File: config.mk
export PLATFORM = asap7
export DESIGN_NAME = apb4_slave_mem
export DESIGN_NICKNAME = d
export VERILOG_FILES = /design/src/rtl/apb4_slave_mem.sv
export SDC_FILE = /design/constraint.sdc
export NUM_CORES = 2
export LEC_CHECK = 0
export BUFFER_PORTS_ARGS = -buffer_cell BUFx2_ASAP7_75t_R
export CAP_MARGIN = 0
export CORE_MARGIN = 0.5
export CORE_UTILIZATION = 55
export CORNER = WC
export CTS_CLUSTER_DIAMETER = 15
export DETAILED_ROUTE_END_ITERATION = 10
export PLACE_DENSITY_LB_ADDON = 0.15
export SYNTH_ARGS = -nofsm -noshare
export SYNTH_HDL_FRONTEND = slang
export SYNTH_SLANG_ARGS = --single-unit
File: constraint.sdc
# times in ps, capacitances in fF
create_clock -name PCLK -period 1290 [get_ports PCLK]
set_input_delay 129 -clock PCLK [delete_from_list [all_inputs] [get_ports PCLK]]
set_output_delay 129 -clock PCLK [all_outputs]
set_load 5 [all_outputs]
File: src/rtl/apb4_slave_mem.sv
`default_nettype none
// ============================================================================
//  Module      : apb4_slave_mem
//  Description : APB4 slave exposing a DEPTH x DATA_WIDTH word memory with
//                byte-lane writes, programmable wait states, transfer error
//                detection (misaligned / out-of-range / read with strobes)
//                and a saturating error counter.
//  Ports       : PCLK, PRESET          - clock, synchronous active-high reset
//                PSEL, PENABLE, PWRITE - APB control
//                PADDR, PWDATA, PSTRB  - APB address, write data, byte lanes
//                PRDATA, PREADY        - read data, transfer complete
//                PSLVERR               - transfer error
//                ps                    - FSM state (IDLE=0, SETUP=1, ACCESS=2)
//                err_cnt               - saturating count of error transfers
//  Revision    : 1.0 - initial release
// ============================================================================
module apb4_slave_mem #(
    parameter int ADDR_WIDTH  = 32,
    parameter int DATA_WIDTH  = 32,   // 8, 16, 32 or 64
    parameter int DEPTH       = 64,   // >= 2
    parameter int WAIT_STATES = 0     // 0..15
) (
    input  logic                    PCLK,
    input  logic                    PRESET,
    input  logic                    PSEL,
    input  logic                    PENABLE,
    input  logic                    PWRITE,
    input  logic [ADDR_WIDTH-1:0]   PADDR,
    input  logic [DATA_WIDTH-1:0]   PWDATA,
    input  logic [DATA_WIDTH/8-1:0] PSTRB,
    output logic [DATA_WIDTH-1:0]   PRDATA,
    output logic                    PREADY,
    output logic                    PSLVERR,
    output logic [1:0]              ps,
    output logic [7:0]              err_cnt
);

    localparam int c_NB  = DATA_WIDTH / 8;
    localparam int c_OFF = $clog2(c_NB);
    localparam int c_IW  = ADDR_WIDTH - c_OFF;
    localparam int c_MW  = $clog2(DEPTH);

    localparam logic [1:0] c_IDLE   = 2'd0;
    localparam logic [1:0] c_SETUP  = 2'd1;
    localparam logic [1:0] c_ACCESS = 2'd2;

    localparam logic [c_IW-1:0] c_DEPTH_IDX = c_IW'(DEPTH);

    logic [1:0]            r_ps;
    logic [1:0]            w_ns;
    logic [3:0]            r_wait_cnt;
    logic [ADDR_WIDTH-1:0] r_addr;
    logic [7:0]            r_err_cnt;
    logic [DATA_WIDTH-1:0] r_mem [DEPTH];

    logic [c_IW-1:0]       w_index;
    logic [c_MW-1:0]       w_mem_idx;
    logic                  w_misaligned;
    logic                  w_oob;
    logic                  w_err;
    logic                  w_complete;
    logic                  w_commit_wr;

    // ------------------------------------------------------------------
    // Address decode, always from the copy of PADDR captured in SETUP
    // ------------------------------------------------------------------
    assign w_index   = r_addr[ADDR_WIDTH-1:c_OFF];
    assign w_mem_idx = w_index[c_MW-1:0];

    generate
        if (c_OFF == 0) begin : g_no_offset
            assign w_misaligned = 1'b0;
        end else begin : g_offset
            assign w_misaligned = |r_addr[c_OFF-1:0];
        end
    endgenerate

    assign w_oob = (w_index >= c_DEPTH_IDX);

    // A read carrying byte strobes is treated as a malformed transfer.
    assign w_err = w_misaligned | w_oob | (~PWRITE & (|PSTRB));

    // Completion is suppressed while reset is held so that a transfer
    // caught by reset neither commits nor counts as an error.
    assign w_complete  = (r_ps == c_ACCESS) && (r_wait_cnt == 4'd0) &&
                         PSEL && PENABLE && !PRESET;
    assign w_commit_wr = w_complete && PWRITE && !w_err;

    // ------------------------------------------------------------------
    // FSM: state register (also owns the wait counter)
    // ------------------------------------------------------------------
    always_ff @(posedge PCLK) begin
        if (PRESET) begin
            r_ps       <= c_IDLE;
            r_wait_cnt <= 4'd0;
        end else begin
            r_ps <= w_ns;
            if (r_ps == c_SETUP) begin
                r_wait_cnt <= 4'(WAIT_STATES);
            end else if ((r_ps == c_ACCESS) && (r_wait_cnt != 4'd0)) begin
                r_wait_cnt <= r_wait_cnt - 4'd1;
            end
        end
    end

    // ------------------------------------------------------------------
    // FSM: next-state logic
    // ------------------------------------------------------------------
    always_comb begin
        w_ns = r_ps;
        case (r_ps)
            c_IDLE: begin
                // PENABLE without a fresh setup phase is ignored here.
                if (PSEL && !PENABLE) begin
                    w_ns = c_SETUP;
                end
            end
            c_SETUP: begin
                w_ns = c_ACCESS;
            end
            c_ACCESS: begin
                if (!PSEL) begin
                    // Master abandoned the transfer.
                    w_ns = c_IDLE;
                end else if ((r_wait_cnt == 4'd0) && PENABLE) begin
                    // Completion cycle; PENABLE is high here, so a
                    // following setup phase is picked up from IDLE.
                    w_ns = c_IDLE;
                end else begin
                    w_ns = c_ACCESS;
                end
            end
            default: begin
                w_ns = c_IDLE;
            end
        endcase
    end

    // ------------------------------------------------------------------
    // FSM: outputs
    // ------------------------------------------------------------------
    always_comb begin
        PREADY  = w_complete;
        PSLVERR = w_complete && w_err;
        PRDATA  = '0;
        if (w_complete && !PWRITE && !w_err) begin
            PRDATA = r_mem[w_mem_idx];
        end
    end

    assign ps      = r_ps;
    assign err_cnt = r_err_cnt;

    // ------------------------------------------------------------------
    // Address capture
    // ------------------------------------------------------------------
    always_ff @(posedge PCLK) begin
        if (PRESET) begin
            r_addr <= '0;
        end else if (r_ps == c_SETUP) begin
            r_addr <= PADDR;
        end
    end

    // ------------------------------------------------------------------
    // Saturating error counter
    // ------------------------------------------------------------------
    always_ff @(posedge PCLK) begin
        if (PRESET) begin
            r_err_cnt <= 8'd0;
        end else if (w_complete && w_err && (r_err_cnt != 8'hFF)) begin
            r_err_cnt <= r_err_cnt + 8'd1;
        end
    end

    // ------------------------------------------------------------------
    // Memory array; writes land only on the completion edge
    // ------------------------------------------------------------------
    always_ff @(posedge PCLK) begin
        if (PRESET) begin
            for (int i = 0; i < DEPTH; i++) begin
                r_mem[i] <= '0;
            end
        end else if (w_commit_wr) begin
            for (int b = 0; b < c_NB; b++) begin
                if (PSTRB[b]) begin
                    r_mem[w_mem_idx][8*b +: 8] <= PWDATA[8*b +: 8];
                end
            end
        end
    end

endmodule
`default_nettype wire
==> qor.yml <==
outcome: "completed"
final_core_util_pct: 53.3
fin_cells: 11100
tns_ps: 0
slew_headroom_pct: 6.85
r2r-start: "r_wait_cnt[1]"
pre_antenna_drt_iters: 5
insertion_delay_to_the_later_sink_of_the_worst_skew_pair_ps: 154
timing.hold.worst.start: "PADDR[1]"
nFillCells: 14000
total_setup_violations_reported_at_the_end_of_the_flow: 0
mappedNetlistNets: 11500
htreeDepth: 3
worst_slew_pin_slew_ps: 298
clock-root-buffer: "BUFx16f_ASAP7_75t_R"
antenna-diode-count: 0
min_period_ps: 1212
routed-wl-m4_um: 3950
hold_depth: 2
yosys_register_bits: 2100
tritoncts_clock_tree: "built"
cp_max_fo: 45
multiInputGateArea_um2: 795
global_placement_routability_congestion: 0.584
max_clock_freq_mhz: 825
timing_hold_violations_final: 0
pwr_density_cell_nw_per_um2: 2130
design.core.area_um2: 2890
routed_m2_length_um: 14600
m3_usage_pct: 31.8
detail_route.iter0.violations: 2430
critical_path_class: "flop to output pin"
ys.warnings.count: 1
route.vias.total: 106000
grt_util_all_layers_pct: 15.1
fraction_of_the_yosys_area_taken_by_sequential_cells_pct: 38.4
die_y_um: 54.8
gr-max-usage-layer: "M2"
synth_top_area_share_pct: 38.4
use_m2_pct: 35.4
m3_wirelength_um: 19800
worst_ep_required_time_ps: 1161
vias_in_the_first_global_route: 90700
final_min_period_over_clock_period_pct: 94.0
finalMaxSlewViolations: 0
numPortBuffers: 116
post-route-drc-count: 0
rsz0062_at_grt: "no"
routed_via_density: 9.53
worst-r2r-cell-count: 8
wl_um: 39300
synth_cell_type_count: 34
synthesis.area_um2: 1590
worst_setup_path_start_kind: "flop"
synthArstFlopShare_pct: 0
min_path_type: "input port to flop"
synth.most_common_cell: "OA21x2_ASAP7_75t_R"
area_enclosed_by_the_die_boundary_um2: 3010
worst-endpoint-arrival_ps: 1083
rows: 199
sort_of_element_at_the_end_of_the_critical_path: "output pin"
grt_max_degree: 99
cts_num_sinks: 2100
cts_buffer_depth: 3
cts_setup_buffers: 0
grtUsagem4_pct: 3.46
max-vdd-ir-drop_v: 0.00164
ant_nets: 0
place_inst: 10900
static-leakage-power_nw: 24400
layout-drive-gt1-share_pct: 37.0
boundaryPins: 117
synth_commonest_cells: "OA21x2_ASAP7_75t_R, OAI21x1_ASAP7_75t_R, DFFHQNx1_ASAP7_75t_R"
effective_utilization_at_floorplan_pct: 55.2
nNetsFinal: 10500
post_synth_inst_count: 11500
finClkSkew_ps: 20.5
detailed_place_hpwl_um: 24700
post_cts_clock_slew_at_the_launch_and_capture_registers_of_the_worst_setup_and_hold_paths_ps: 25
synth-main-ff-cell: "DFFHQNx1_ASAP7_75t_R"
leading_post_synthesis_cells_by_cell_area: "DFFHQNx1_ASAP7_75t_R, OAI21x1_ASAP7_75t_R, OA21x2_ASAP7_75t_R"
yosys.area.top_type: "DFFHQNx1_ASAP7_75t_R"
sequential_cell_area_um2: 613
grt.overflow.total: 0
syn2layout_area_growth_pct: -3.31
global_route_wire_length_before_repair_um: 56700
maxCapViolCount: 0
cts_made_buffers: 118
die_width_um: 54.8
syn_area_per_cell_um2: 0.139
route.detailed.wl_per_inst_um: 3.54
power by group:
group	total [mW]	switching, mW	internal (mW)
Sequential	1.53	0.00315	1.52
Clock	1.46	0.555	0.905
Combinational	0.294	0.177	0.100
critical path, cell delays in order (launching register included):
cell and delay (ps):
DFFHQNx3_ASAP7_75t_R 191, INVx3_ASAP7_75t_R 160, AND2x2_ASAP7_75t_R 113, BUFx3_ASAP7_75t_R 118, AO221x1_ASAP7_75t_R 87, INVx1_ASAP7_75t_R 13, AO221x1_ASAP7_75t_R 65, AO33x2_ASAP7_75t_R 85
BUFx2_ASAP7_75t_R 53
per-layer routing:
layer	vias to the layer above	share of wire [%]
M1	38200	-
M2	61200	37
M3	5951	50
M4	510	10
M5	8	2.5
M6	2	0.028
M7	-	0
what timing repair did:
item | in CTS | in global routing
hold buffers | 16 | 0
resized for setup | 0 | 0
endpoints found under the hold margin | 15 | 0
state kept, by name, indices dropped and copies added (netlist names), named ones only:
signal / count
r_mem: 2048
r_addr: 32
err_cnt: 8
r_wait_cnt: 4
ps: 2
final timing paths:
path,endpoint,slack [ps]
setup / recovery,PRDATA[12],78
hold / removal,r_addr[1],27
setup reg to reg,r_mem[26][25],393
hold reg to reg,err_cnt[7],95
stage by stage:
stage,power [mW],hold WS (ps),setup WS [ps],area (um^2)
2_1_floorplan,1.84,87.8,576,1590
3_3_place_gp,1.87,92.7,197,1470
3_5_place_dp,1.87,93.9,196,1470
4_1_cts,3.29,0.814,73.2,1540
5_1_grt,3.34,13.4,55.8,1540
6_report,3.29,26.5,77.8,1540
logic make-up after synthesis:
family / count (synthesis) / share of synthesized area (%)
AO/OA/AOI/OAI: 5786 / 40.3
XOR/XNOR: 7 / 0.0704
buffers and inverters: 1888 / 11.7
flip-flops: 2100 / 38.4
AND/OR/NAND/NOR: 1678 / 9.50
final cells by class:
class / instances / area share [%]
clock buffer: 191 / 4.28
clock inverter: 32 / 0.209
inverter: 362 / 1.04
multi-input combinational: 7471 / 51.6
sequential: 2100 / 39.7
tap: 599 / 1.13
timing repair buffer: 355 / 2.03
placed cells by master, fill, tap and decap left out, types with 3 or more instances in the layout:
| cell type | Yosys | layout |
|---|---|---|
| OR3x1_ASAP7_75t_R | 177 | 177 |
| INVx1_ASAP7_75t_R | 361 | 355 |
| AOI22x1_ASAP7_75t_R | 47 | 47 |
| AND3x1_ASAP7_75t_R | 52 | 52 |
| AOI221x1_ASAP7_75t_R | 159 | 159 |
| BUFx24_ASAP7_75t_R | 0 | 129 |
| BUFx3_ASAP7_75t_R | 122 | 64 |
| OAI21x1_ASAP7_75t_R | 2153 | 2153 |
| OR2x2_ASAP7_75t_R | 16 | 16 |
| AND2x2_ASAP7_75t_R | 747 | 747 |
| BUFx6f_ASAP7_75t_R | 257 | 27 |
| AO21x1_ASAP7_75t_R | 739 | 739 |
| AOI21x1_ASAP7_75t_R | 17 | 17 |
| OA21x2_ASAP7_75t_R | 2155 | 2155 |
| OR5x1_ASAP7_75t_R | 3 | 3 |
| INVx3_ASAP7_75t_R | 1 | 25 |
| AND5x1_ASAP7_75t_R | 8 | 8 |
| AND4x1_ASAP7_75t_R | 10 | 10 |
| BUFx5_ASAP7_75t_R | 0 | 54 |
| DFFHQNx3_ASAP7_75t_R | 0 | 5 |
| DFFHQNx1_ASAP7_75t_R | 2100 | 2095 |
| NAND2x1_ASAP7_75t_R | 389 | 389 |
| BUFx4f_ASAP7_75t_R | 54 | 18 |
| OA211x2_ASAP7_75t_R | 343 | 343 |
| INVx4_ASAP7_75t_R | 0 | 3 |
| NOR2x1_ASAP7_75t_R | 8 | 8 |
| BUFx10_ASAP7_75t_R | 0 | 30 |
| BUFx2_ASAP7_75t_R | 896 | 222 |
| AO33x2_ASAP7_75t_R | 31 | 31 |
| NAND3x1_ASAP7_75t_R | 3 | 3 |
| AO221x1_ASAP7_75t_R | 139 | 139 |
| XNOR2x2_ASAP7_75t_R | 6 | 6 |
| OR4x1_ASAP7_75t_R | 264 | 264 |
| INVx5_ASAP7_75t_R | 0 | 5 |
No activity file was read; power rests on OpenSTA's default activity.
